**src/rtl/square_btn_ctrl.sv**
```systemverilog
// Button front end for the rotating-square driver: sync, debounce, edge-detect, toggle en/cw.
// Optional build macro LONG_PRESS_EN: holding pause for LONG_CYCLES restores en/cw to reset values.

module sbc_debounce #(
   parameter int DB_CYCLES = 2_000_000
) (
   input  logic clk,
   input  logic rst_n,
   input  logic btn,
   output logic accept,
   output logic pressed
);
   typedef enum logic [1:0] {IDLE, WAIT_PRESS, PRESSED, WAIT_RELEASE} db_state_t;

   localparam logic [23:0] DB_LAST = 24'(DB_CYCLES - 1);

   logic      sync1, s;
   db_state_t state, state_n;
   logic [23:0] cnt;

   always_ff @(posedge clk or negedge rst_n) begin
      if (!rst_n) begin
         sync1 <= 1'b0;
         s     <= 1'b0;
         state <= IDLE;
         cnt   <= '0;
      end else begin
         sync1 <= btn;
         s     <= sync1;
         state <= state_n;
         // counter restarts on every state change and otherwise saturates
         if (state_n != state) cnt <= '0;
         else if (cnt != '1)   cnt <= cnt + 24'd1;
      end
   end

   always_comb begin
      state_n = state;
      accept  = 1'b0;
      case (state)
         IDLE:       if (s) state_n = WAIT_PRESS;
         WAIT_PRESS: begin
            if (!s) state_n = IDLE;
            else if (cnt == DB_LAST) begin
               state_n = PRESSED;
               accept  = 1'b1;
            end
         end
         PRESSED:    if (!s) state_n = WAIT_RELEASE;
         WAIT_RELEASE: begin
            if (s) state_n = PRESSED;
            else if (cnt == DB_LAST) state_n = IDLE;
         end
         default:    state_n = IDLE;
      endcase
   end

   assign pressed = (state == PRESSED);
endmodule

module square_btn_ctrl #(
   parameter int   DB_CYCLES   = 2_000_000,
   parameter logic EN_RST      = 1'b0,
   parameter logic CW_RST      = 1'b1,
   parameter int   LONG_CYCLES = 200_000_000
) (
   input  logic clk,
   input  logic rst_n,
   input  logic btn_pause,
   input  logic btn_dir,
   output logic en,
   output logic cw,
   output logic pause_evt,
   output logic dir_evt
);
   if (DB_CYCLES < 2 || DB_CYCLES > 24'hFF_FFFF) begin : g_db_chk
      $error("DB_CYCLES out of range");
   end
   if (LONG_CYCLES < 2 || LONG_CYCLES > 28'hFFF_FFFF) begin : g_long_chk
      $error("LONG_CYCLES out of range");
   end

   logic pause_acc, pause_pressed;
   logic dir_acc, dir_pressed;
   logic long_fire;

   sbc_debounce #(.DB_CYCLES(DB_CYCLES)) u_db_pause (
      .clk(clk), .rst_n(rst_n), .btn(btn_pause),
      .accept(pause_acc), .pressed(pause_pressed)
   );

   sbc_debounce #(.DB_CYCLES(DB_CYCLES)) u_db_dir (
      .clk(clk), .rst_n(rst_n), .btn(btn_dir),
      .accept(dir_acc), .pressed(dir_pressed)
   );

`ifdef LONG_PRESS_EN
   localparam logic [27:0] LONG_LAST = 28'(LONG_CYCLES - 1);
   logic [27:0] lcnt;

   // saturating, so the restore fires only once per hold
   always_ff @(posedge clk or negedge rst_n) begin
      if (!rst_n)              lcnt <= '0;
      else if (!pause_pressed) lcnt <= '0;
      else if (lcnt != '1)     lcnt <= lcnt + 28'd1;
   end

   assign long_fire = pause_pressed && (lcnt == LONG_LAST);
`else
   assign long_fire = 1'b0;
`endif

   always_ff @(posedge clk or negedge rst_n) begin
      if (!rst_n) begin
         en        <= EN_RST;
         cw        <= CW_RST;
         pause_evt <= 1'b0;
         dir_evt   <= 1'b0;
      end else begin
         pause_evt <= pause_acc | long_fire;
         dir_evt   <= dir_acc | long_fire;
         if (long_fire) begin
            en <= EN_RST;
            cw <= CW_RST;
         end else begin
            if (pause_acc) en <= ~en;
            if (dir_acc)   cw <= ~cw;
         end
      end
   end

   logic unused_dir_pressed;
   assign unused_dir_pressed = dir_pressed;
endmodule

```
**config.mk**
```make
export PLATFORM = asap7
export DESIGN_NAME = square_btn_ctrl
export DESIGN_NICKNAME = d
export VERILOG_FILES = /design/src/rtl/square_btn_ctrl.sv
export SDC_FILE = /design/constraint.sdc
export NUM_CORES = 1
export LEC_CHECK = 0
export ABC_AREA = 1
export BUFFER_PORTS_ARGS = -buffer_cell BUFx2_ASAP7_75t_R
export CORE_UTILIZATION = 45
export CORNER = TC
export DETAILED_ROUTE_END_ITERATION = 8
export SETUP_SLACK_MARGIN = 40.0
export SYNTH_ARGS = -nofsm -noshare
export SYNTH_HDL_FRONTEND = slang
export SYNTH_SLANG_ARGS = --single-unit
```
**constraint.sdc**
```tcl
# times in ps, capacitances in fF
create_clock -name clk -period 390 [get_ports clk]
set_input_delay 58.5 -clock clk [delete_from_list [all_inputs] [get_ports clk]]
set_output_delay 58.5 -clock clk [all_outputs]
set_load 10 [all_outputs]
```
# Yosys cells after proc, flatten, opt, wreduce, memory -nomap -nowiden
# Cells that the tools add are included.
# Widths: inputs -> output; s select.
[totals]
register_bits = 60
latch_bits = 0
ramBits = 0
rom_bits = 0
output_inout_bits = 4
wordCells = 56
mem_count = 0
[classes]
n_addsub = 2
multipliers = 0
div_mod_pow = 0
order_cmp = 0
n_eq_ne = 12
shifts = 0
muxes = 24
bitwise = 2
n_reduce_logical = 4
[ops]
columns = ["op", "n"]
rows = [
  ["$mux 24", 4],
  ["$add 24x1->24 const B", 2],
  ["$eq 24x21->1 const B", 2],
  ["$ne 24x24->1 const B", 2],
  ["$mux 2", 12],
  ["$pmux 2 s4", 2],
  ["$eq 2x2->1 const B", 4],
  ["$mux 1", 6],
  ["$eq 2x1->1 const B", 2],
  ["$logic_not 2->1", 2],
  ["$ne 2x2->1", 2],
  ["$reduce_bool 2->1", 2],
  ["$not 1->1", 2],
]

# Depth between registers and ports, before layout
# Gate-level depths: netlist (run 1).
[depth]
depth_word = 6
mapped_depth = 11
mapped_depth_nobuf = 10

# Hierarchy
# From an unflattened synthesis (run 1), not the netlist that was laid out.
[unflattened]
hier_cells = 431
hier_area_um2 = 62.009
[by_module_without_submodules]
columns = ["module", "n_inst", "cells_per_inst", "area_each_um2", "seq_area_each_um2"]
rows = [
  ["sbc_debounce (u_db_dir)", 1, 226, 31.376, 10.614],
  ["sbc_debounce (u_db_pause)", 1, 194, 28.548, 10.614],
  ["square_btn_ctrl", 1, 11, 2.085, 1.516],
]

# Worst setup path before layout (run 1)
# OpenSTA, ideal clock, no wires.
[synth_timing]
path_type = "register -> register"
start = "register u_db_dir.cnt[0]"
end = "register u_db_dir.cnt[0]"
setup_ps = 25.8
t_arrival_ps = 270.2
required_ps = 364.2
path_slack_ps = 94.0
stages_incl_launch_ff = 10
path_buffers = 2
synth_period_minus_slack_ps = 296.0
cell_sequence = "DFFASRHQNx1 NOR2x2 NAND2x2 NOR2x2 NAND2x1 OR2x2 OR3x1 BUFx3 BUFx6f AOI21x1"
[synth_via]
elab_chain_cells = 6
elab_cells_between_ends = 12
classes_between = "add/sub: 1; eq/ne: 3; mux: 7; reduce/logical: 1"
[synth_lines]
columns = ["item", "line", "source"]
rows = [
  ["start: declaration", "19", "logic [23:0] cnt;"],
  ["start signal: assignment", "33", "else if (cnt != '1) cnt <= cnt + 24'd1;"],
  ["$eq 24x21->1", "44, 52", ""],
  ["$mux 2, on equally long branches", "52, 44", ""],
  ["$mux 2, on equally long branches", "51, 43", ""],
  ["$pmux 2 s4", "40", "case (state)"],
  ["$ne 2x2->1", "32", "if (state_n != state) cnt <= '0;"],
  ["$mux 24 or $reduce_bool 2->1 (tied branches)", "n/a", ""],
]
# Parallel ways exist; a longest one is shown, timed or not. The select of a mux whose other input is x is not followed.
# A chain may end at the register's enable or synchronous reset.

# Worst setup path in the final report (run 1)
[layout_timing]
start = "register u_db_pause.cnt[0]"
end = "register u_db_pause.cnt[8]"
[layout_via]
elab_chain_cells = 6
elab_cells_between_ends = 12
classes_between = "add/sub: 1; eq/ne: 3; mux: 7; reduce/logical: 1"
[layout_lines]
columns = ["item", "line"]
rows = [
  ["start: declaration", "19"],
  ["start signal: assignment", "33"],
  ["$eq 24x21->1", "44, 52"],
  ["$mux 2, on equally long branches", "52, 44"],
  ["$mux 2, on equally long branches", "51, 43"],
  ["$pmux 2 s4", "40"],
  ["$ne 2x2->1", "32"],
  ["$mux 24 or $reduce_bool 2->1 (tied branches)", "n/a"],
]
# Parallel ways exist; a longest one is shown, timed or not. The select of a mux whose other input is x is not followed.

==> results.yml, run 1 <==
drt:
  highest_layer: "M5"
  ant_nets: 0
  drc: 0
  routedWlPerCell_um: 1.549
  drt-pass1-iter-count: 3
  wl_um: 846
  vias: 3259
  vias_per_cell: 5.969
  wl_m4_um: 34
  route.m3.wl_um: 390
  drt_iter0_drc: 55
  wl_m2_um: 396
synth:
  seq_area_frac_synth_pct: 39.48
  synth_area_leaders: "DFFASRHQNx1, XOR2x2, NAND2x2, NAND2x1, AOI21x1"
  yosysUniqueCellTypes: 32
  synth_common_cells: "DFFASRHQNx1, NAND2x1, INVx1"
  synth_warnings: 1
  ys_ff_latch: 60
  synth_top_cell_area_share_pct: 39.48
  syn_area_um2: 57.61
  synth_area_leader_cell: "DFFASRHQNx1"
  avgSynthCellArea_um2: 0.1508
  async_flop_share_pct: 100.0
  yosysMostFrequentCell: "DFFASRHQNx1"
  synth_ff_type: "DFFASRHQNx1"
  netlist_instances: 382
cts:
  path_clk_slew_ps: 21
  post_cts_resized: 0
  cts_max_level: 3
  root_buffer: "BUFx4"
  clock_latency_ps: 63
  clkSinkCount: 60
  cts_tree: "built"
  clockBufferDepth: 2
  cts_setup_buffers: 0
  cts_buffers: 9
pwr:
  p_leak_nw: 46.93
  powerDensity_nw_per_um2: 4465
  fin_total_pwr_w: 0.0002873
  max-vdd-ir-drop_mv: 2.308
die:
  num_rows: 41
  die-area_um2: 177.3
  io_pins: 8
  die_h_um: 13.31
  start_util_pct: 46.11
  core-area_um2: 124.9
  die_width_um: 13.31
placement:
  numPortBuffers: 7
  dp_slack_ps: 57.02
  dp_cells: 528
  place_hpwl_um: 632.5
  gp_congestion: 0.5146
global_routing:
  grt_pass1_vias: 3064
  grt_max_degree: 35
  grt_pass1_wl_um: 1475
  grt-ovfl-total: 0
  gr-usage-all-layers_pct: 6.502
flow_run:
  cap_violations: 0
sta:
  final.setup.tns_ps: 0
  finalHoldViolations: 0
  rsz0062_at_grt: "false"
  maxSlewViolCount: 0
  setup_violations: 0
  fmax_ghz: 2.986
  slew-limit-headroom_pct: 54.48
  fin_crit_sh_pct: 85.87
  final.setup_skew_ps: 3.862
  worst_pin_slew_ps: 145.7
  period_needed_ps: 334.9
  final.setup.worst_slack_ps: 55.11
hold_path:
  hold_class: "in2reg"
worst_setup_path:
  endpoint_kind: "flop"
  crit_fanout: 10
  critPathLaunchType: "flop"
  regToRegSetupSlack_ps: 55
  required_ps: 447
  worstPathArrival_ps: 392
  path_class: "reg2reg"
layout:
  drive_gt1_share_pct: 29.53
  area_growth_pct: 11.69
  antenna_cells: 0
  fin_util_pct: 51.50
  nNetsFinal: 463
  fin_cells: 546
run_status:
  status: "complete, no violations"
-- cells by family (layout without fill, tap and decap cells) --
logic type | count (synthesis) | after routing | share of synthesized area, %
flops | 60 | 60 | 39.48
compound gates | 48 | 48 | 9.365
xor+xnor | 35 | 35 | 9.744
simple gates | 180 | 180 | 34.32
buf+inv | 58 | 81 | 7.011
other cells | 1 | 60 | 0.07593
-- cells in the final DEF, fill, tap and decap left out, types with 6 or more instances in the layout --
cell type,n
AND2x2,13
AND3x1,13
AOI21x1,29
BUFx2,10
BUFx4,9
DFFASRHQNx1,60
INVx1,42
NAND2x1,47
NAND2x2,29
NAND3x1,9
NOR2x1,33
NOR2x2,12
NOR3x1,6
OAI21x1,10
OR3x1,7
TIEHIx1,60
XNOR2x2,6
XOR2x2,29
-- through the flow --
| stage | instance area [um2] | hold slack (ps) |
|---|---|---|
| 2_1_floorplan | 60.19 | 31.83 |
| 3_3_place_gp | 62.29 | 46.86 |
| 3_5_place_dp | 62.29 | 47.31 |
| 4_1_cts | 64.34 | 9.762 |
| 5_1_grt | 64.34 | 4.812 |
| 6_report | 64.34 | 12.37 |
-- cell type report --
class / instances / area (um2)
tap: 82 / 2.391
sequential: 60 / 22.74
timing repair buffer: 17 / 1.648
multi-input combinational: 263 / 30.78
tie: 60 / 2.624
fill: 662 / 60.59
clock buffer: 14 / 1.750
inverter: 48 / 2.245
clock inverter: 2 / 0.1604
-- report_power, final --
group | internal [W] | switching [W]
Combinational | 0.00000682 | 0.0000184
Clock | 0.0000843 | 0.0000674
Sequential | 0.000107 | 0.00000314
Total | 0.000198 | 0.0000890
-- routing by layer --
layer  track usage (%)  vias to the layer above
M7                   0                        -
M1                   -                     1282
M5               2.876                        0
M2               15.86                     1881
M6                   0                        0
M3               11.76                       72
M4               1.768                       24
-- worst paths after layout --
check                                          end  depth (start not counted)               from
worst max register to register   u_db_pause.cnt[8]                          8  u_db_pause.cnt[0]
min in group asynchronous       u_db_pause.cnt[23]                          1              rst_n
max in group asynchronous       u_db_pause.cnt[18]                          2              rst_n
worst min register to register          u_db_dir.s                          1     u_db_dir.sync1
worst max-delay path             u_db_pause.cnt[8]                          8  u_db_pause.cnt[0]
worst min-delay path              u_db_pause.sync1                          2          btn_pause
-- registers in the layout (all words and copies together) (netlist names) --
signal / flops
u_db_dir.cnt: 24
u_db_pause.cnt: 24
u_db_dir.state: 2
u_db_pause.state: 2
cw: 1
dir_evt: 1
en: 1
pause_evt: 1
u_db_dir.s: 1
u_db_dir.sync1: 1
u_db_pause.s: 1
u_db_pause.sync1: 1
-- repair_timing --
item	in CTS	in global routing
hold endpoints to repair	2	0
setup endpoints to repair	0	4
hold buffers	2	0
-- critical path: stages, from the launching register on --
cell	delay (ps)
DFFASRHQNx1	76
NOR2x2	32
NAND2x2	31
NOR3x2	29
NAND3x1	35
INVx2	20
NAND2x2	46
BUFx6f	41
NAND2x2	9
(Power assumes the default switching activity.)
==> run 2, diff against run 1 <==
--- a/config.mk
+++ b/config.mk
@@ -10,6 +10,7 @@
 export CORE_UTILIZATION = 45
 export CORNER = TC
 export DETAILED_ROUTE_END_ITERATION = 8
+export MAX_ROUTING_LAYER = M5
 export SETUP_SLACK_MARGIN = 40.0
 export SYNTH_ARGS = -nofsm -noshare
 export SYNTH_HDL_FRONTEND = slang
==> run 2 against run 1 <==
  * Maximum frequency is 0.48% higher
  * Clock power is 19% lower
  * Register-to-register slack better by 2 ps
  * Critical path depth stayed put
  * Critical path type unchanged
  * Highest routed layer unchanged
==> results.yml, run 2 (synthesis gave the netlist of run 1 again) <==
cts:
  clkSinkCount: 60
  root_buffer: "BUFx4"
  cts_buffers: 9
  clock_latency_ps: 61
  cts_tree: "built"
  post_cts_resized: 0
  clockBufferDepth: 2
  path_clk_slew_ps: 20
  cts_max_level: 3
global_routing:
  gr-usage-all-layers_pct: 8.441
  grt_max_degree: 35
  grt_pass1_vias: 3066
  grt-ovfl-total: 0
  grt_pass1_wl_um: 1468
placement:
  gp_congestion: 0.5746
  dp_cells: 528
  numPortBuffers: 7
  place_hpwl_um: 633
drt:
  ant_nets: 0
  vias_per_cell: 5.930
  drc: 0
  drt_iter0_drc: 33
  wl_um: 846
  routedWlPerCell_um: 1.558
  drt-pass1-iter-count: 3
  vias: 3220
layout:
  nNetsFinal: 463
  area_growth_pct: 10.83
  drive_gt1_share_pct: 29.07
  antenna_cells: 0
  most-common-layout-cells: "DFFASRHQNx1, TIEHIx1, NAND2x1"
  n_fill_cell: 692
  fin_cells: 543
  reg.largest.list: "u_db_dir.cnt (24), u_db_pause.cnt (24)"
worst_setup_path:
  ff2ff_path_depth: 8
  r2r_start: "u_db_pause.cnt[0]"
  endpoint_kind: "flop"
  regToRegSetupSlack_ps: 57
  rr_endpoint: "u_db_pause.cnt[8]"
  required_ps: 446
  worstPathArrival_ps: 389
  critPathLaunchType: "flop"
  crit_fanout: 10
  path_class: "reg2reg"
sta:
  maxSlewViolCount: 0
  period_needed_ps: 333.3
  final.setup_skew_ps: 3.838
  final.setup.tns_ps: 0
  worst_pin_slew_ps: 147.8
  setup_violations: 0
  rsz0062_at_grt: "false"
  finalHoldViolations: 0
  fin_crit_sh_pct: 85.46
  slew-limit-headroom_pct: 53.83
  fmax_ghz: 3.000
run_status:
  status: "complete, no violations"
flow_run:
  cap_violations: 0
hold_path:
  hold_class: "in2async"
die:
  die-area_um2: 177.3
  die_h_um: 13.31
  io_pins: 8
  num_rows: 41
  core-area_um2: 124.9
  start_util_pct: 46.11
  die_width_um: 13.31
pwr:
  max-vdd-ir-drop_mv: 2.286
  powerDensity_nw_per_um2: 4053
  p_leak_nw: 46.22
## run 2: changes by cell type in the layout (fill, tap and decap cells not counted), sizes merged
cell,delta
BUF,-3
## run 2: worst max path at each step
stage	start	endpoint	cells past startpoint	slack, ps
after floorplan	u_db_dir.cnt[0]	u_db_dir.cnt[0]	9	94
after global placement	u_db_pause.cnt[11]	u_db_pause.cnt[3]	10	63
after detailed placement	u_db_pause.cnt[0]	u_db_pause.cnt[8]	8	58
after CTS	u_db_pause.cnt[0]	u_db_pause.cnt[8]	8	56
after global routing	u_db_dir.cnt[0]	u_db_dir.cnt[21]	8	42
final	u_db_pause.cnt[0]	u_db_pause.cnt[8]	8	57
## run 2: layout make-up
| cell class | count | area [um2] | area share (%) |
|---|---|---|---|
| clock buffer | 11 | 1.268 | 1.987 |
| clock inverter | 2 | 0.1458 | 0.2284 |
| inverter | 48 | 2.245 | 3.517 |
| multi-input combinational | 263 | 30.78 | 48.21 |
| sequential | 60 | 22.74 | 35.62 |
| tap | 82 | 2.391 | 3.745 |
| tie | 60 | 2.624 | 4.111 |
| timing repair buffer | 17 | 1.648 | 2.580 |
## run 2: metrics by stage
stage / cell area, um2 / utilization (%) / worst slack (ps) / power [W] / hold WS (ps)
3_5_place_dp: 62.29 / 49.85 / 57.86 / 0.0001387 / 47.45
2_1_floorplan: 60.19 / - / 93.97 / 0.0001355 / 31.83
3_3_place_gp: 62.29 / 49.85 / 62.97 / 0.0001385 / 46.87
5_1_grt: 63.85 / 51.10 / 41.74 / 0.0002699 / 6.945
6_report: 63.85 / 51.10 / 56.72 / 0.0002588 / 12.42
4_1_cts: 63.85 / 51.10 / 55.77 / 0.0002621 / 11.00
## run 2: repair_timing
item                                   4_1_cts  5_1_grt
setup buffers                                0        0
hold buffers                                 2        0
endpoints found under the hold margin        2        0
## run 2: where the power goes
group	internal [W]	leakage [nW]	switching (W)
sequential	0.000107	8.72	0.00000313
combinational	0.00000682	35.8	0.0000185
clock	0.0000604	1.71	0.0000626
## run 2: worst max-delay path, stage by stage (launching register included)
cell,delay (ps)
DFFASRHQNx1,76
NOR2x2,32
NAND2x2,31
NOR3x2,29
NAND3x1,35
INVx2,20
NAND2x2,48
BUFx6f,40
NAND2x2,9
## run 2: layer usage
| layer | GRT usage, % | routed length [um] |
|---|---|---|
| M2 | 16.20 | 392 |
| M3 | 11.72 | 390 |
| M4 | 1.477 | 40 |
| M5 | 2.574 | 23 |
| M6 | - | 0 |
| M7 | - | 0 |
==> run 3, diff against run 2 <==
--- a/config.mk
+++ b/config.mk
@@ -5,7 +5,6 @@
 export SDC_FILE = /design/constraint.sdc
 export NUM_CORES = 1
 export LEC_CHECK = 0
-export ABC_AREA = 1
 export BUFFER_PORTS_ARGS = -buffer_cell BUFx2_ASAP7_75t_R
 export CORE_UTILIZATION = 45
 export CORNER = TC
==> run 3 against run 2 <==
  * Count of clock-buffer cells in the layout grew 2
  * Total power rose by 4.6%
  * Largest cell class unchanged
  * Global-route usage increased by 0.48 points
  * Sequential cell count stayed put
  * Hold slack lost 5.0 ps
  * Sequential share of layout area is 5.1 points higher
==> results.yml, run 3 <==
run_status:
  status: "complete, no violations"
synth:
  synth_area_leader_cell: "DFFASRHQNx1"
  synth_warnings: 1
  async_flop_share_pct: 100.0
  seq_area_frac_synth_pct: 46.41
  synth_ff_type: "DFFASRHQNx1"
  synth_area_leaders: "DFFASRHQNx1, OA21x2, XOR2x2, OA22x2, OR4x1"
  ys_ff_latch: 60
  yosysMostFrequentCell: "DFFASRHQNx1"
  yosysUniqueCellTypes: 32
  synth_top_cell_area_share_pct: 46.41
  syn_area_um2: 49.00
  netlist_instances: 312
  avgSynthCellArea_um2: 0.1571
  synth_common_cells: "DFFASRHQNx1, OA21x2, INVx1"
cts:
  clock_latency_ps: 63
  cts_buffers: 9
  cts_max_level: 3
  cts_tree: "built"
  root_buffer: "BUFx2"
  clkSinkCount: 60
  path_clk_slew_ps: 33
  clockBufferDepth: 2
layout:
  area_growth_pct: 13.87
  reg.largest.list: "u_db_dir.cnt (24), u_db_pause.cnt (24)"
  nNetsFinal: 391
  n_fill_cell: 571
  design_area_um2: 55.80
  drive_gt1_share_pct: 34.78
  most-common-layout-cells: "DFFASRHQNx1, TIEHIx1, OA21x2"
  antenna_cells: 0
sta:
  fin_crit_sh_pct: 86.70
  slew-limit-headroom_pct: 54.07
  setup_violations: 0
  rsz0062_at_grt: "false"
  finalHoldViolations: 0
  maxSlewViolCount: 0
  fmax_ghz: 2.958
  final.setup.tns_ps: 0
  period_needed_ps: 338.1
  final.setup_skew_ps: 7.005
  worst_pin_slew_ps: 147.0
hold_path:
  whs_endpoint: "u_db_pause.sync1"
  hold_class: "in2reg"
  min_from: "btn_pause"
  hold_depth: 2
placement:
  gp_congestion: 0.5397
  placedInstanceArea_um2: 53.68
  numPortBuffers: 7
  place_hpwl_um: 555.8
die:
  die_width_um: 12.44
  io_pins: 8
  start_util_pct: 46.07
  die_h_um: 12.44
  core-area_um2: 106.4
  num_rows: 38
  die-area_um2: 154.6
worst_setup_path:
  cp_common_cell: "OR3x1"
  r2r_start: "u_db_dir.cnt[2]"
  rr_endpoint: "u_db_dir.cnt[10]"
  crit_fanout: 21
  regToRegSetupSlack_ps: 52
  ff2ff_path_depth: 6
  critical-path-slowest-cell: "OR5x2"
  worstPathArrival_ps: 381
  crit_chain: "OR5x2 -> OR3x1 -> OR3x1 -> NOR3x1 -> BUFx3 -> OA21x2"
  max_stage_delay_ps: 74
  endpoint_kind: "flop"
  required_ps: 433
  critPathLaunchType: "flop"
  path_class: "reg2reg"
global_routing:
  grt_pass1_vias: 2949
  gr-usage-all-layers_pct: 8.924
  grt_max_degree: 34
  grt-ovfl-total: 0
  grt_pass1_wl_um: 1356
pwr:
  p_leak_nw: 41.68
  max-vdd-ir-drop_mv: 1.773
  powerDensity_nw_per_um2: 4849
drt:
  drc: 0
  drt-pass1-iter-count: 4
  drt_iter0_drc: 71
  wl_m4_um: 44
  ant_nets: 0
  routedWlPerCell_um: 1.737
  vias: 3041
  route.m3.wl_um: 418
  wl_um: 811
  wl_m2_um: 331
  vias_per_cell: 6.512
flow_run:
  cap_violations: 0
## run 3: final cells by class
class	instances	area, um2	area share, %
Sequential cell	60	22.74	40.76
Tap cell	76	2.216	3.972
Timing Repair Buffer	21	1.823	3.266
Clock inverter	2	0.1750	0.3136
Inverter	28	1.225	2.195
Clock buffer	13	1.414	2.535
Multi-Input combinational cell	207	23.58	42.25
Tie cell	60	2.624	4.703
## run 3: how the worst max path moves through the flow
stage	startpoint	end	slack [ps]	cells after the start
floorplan	u_db_dir.cnt[0]	u_db_dir.cnt[21]	63	7
global placement	u_db_dir.cnt[0]	u_db_dir.cnt[19]	54	6
detailed placement	u_db_dir.cnt[0]	u_db_dir.cnt[11]	49	6
CTS	u_db_dir.cnt[0]	u_db_dir.cnt[10]	43	6
global route	u_db_dir.cnt[3]	u_db_dir.cnt[10]	41	6
finish	u_db_dir.cnt[2]	u_db_dir.cnt[10]	52	6
## run 3: where the power goes
part           switching (W)  internal, W   total, W
sequential        0.00000327     0.000108   0.000112
clock              0.0000689    0.0000639   0.000133
combinational      0.0000159    0.0000104  0.0000263
## run 3: timing repair
item,4_1_cts,5_1_grt
gates resized for setup,0,2
setup endpoints to repair,0,39
setup buffers,0,4
endpoints found under the hold margin,2,0
hold buffers,2,0
## run 3: per-stage QoR
step                util, %  worst slack [ps]  std cells  power (W)  hold slack, ps
floorplan                 -             62.77        371  0.0001333           31.83
global placement      50.47             54.35        446  0.0001389           46.65
detailed placement    50.47             49.14        446  0.0001390           47.46
CTS                   52.10             43.29        463  0.0002709           5.403
global route          52.45             41.18        467  0.0002804           1.303
finish                52.45             51.88        467  0.0002706           7.464
## run 3: cell families (layout without fill, tap and decap cells)
logic type      Yosys count  after routing  synth area share [%]
buf+inv                  44             64                 5.445
simple gates            102            102                 21.33
flops                    60             60                 46.41
compound gates           78             78                 17.88
xor+xnor                 27             27                 8.837
other cells               1             60               0.08926
## run 3: per-layer routing
metal / vias up / part of all wire (%) / global-route usage [%]
M1: 1202 / - / -
M3: 101 / 52 / 14.56
M6: 0 / 0 / -
M2: 1723 / 41 / 15.11
M5: 0 / 2.1 / 2.069
M4: 15 / 5.4 / 1.553
M7: - / 0 / -
## run 3: worst max-delay path, delay by kind of cell, from the launching register on
| family | cells | cell delay, ps |
|---|---|---|
| buffers and inverters | 1 | 36 |
| AND/OR/NAND/NOR | 4 | 172 |
| AO/OA/AOI/OAI | 1 | 33 |
| flip-flops | 1 | 72 |
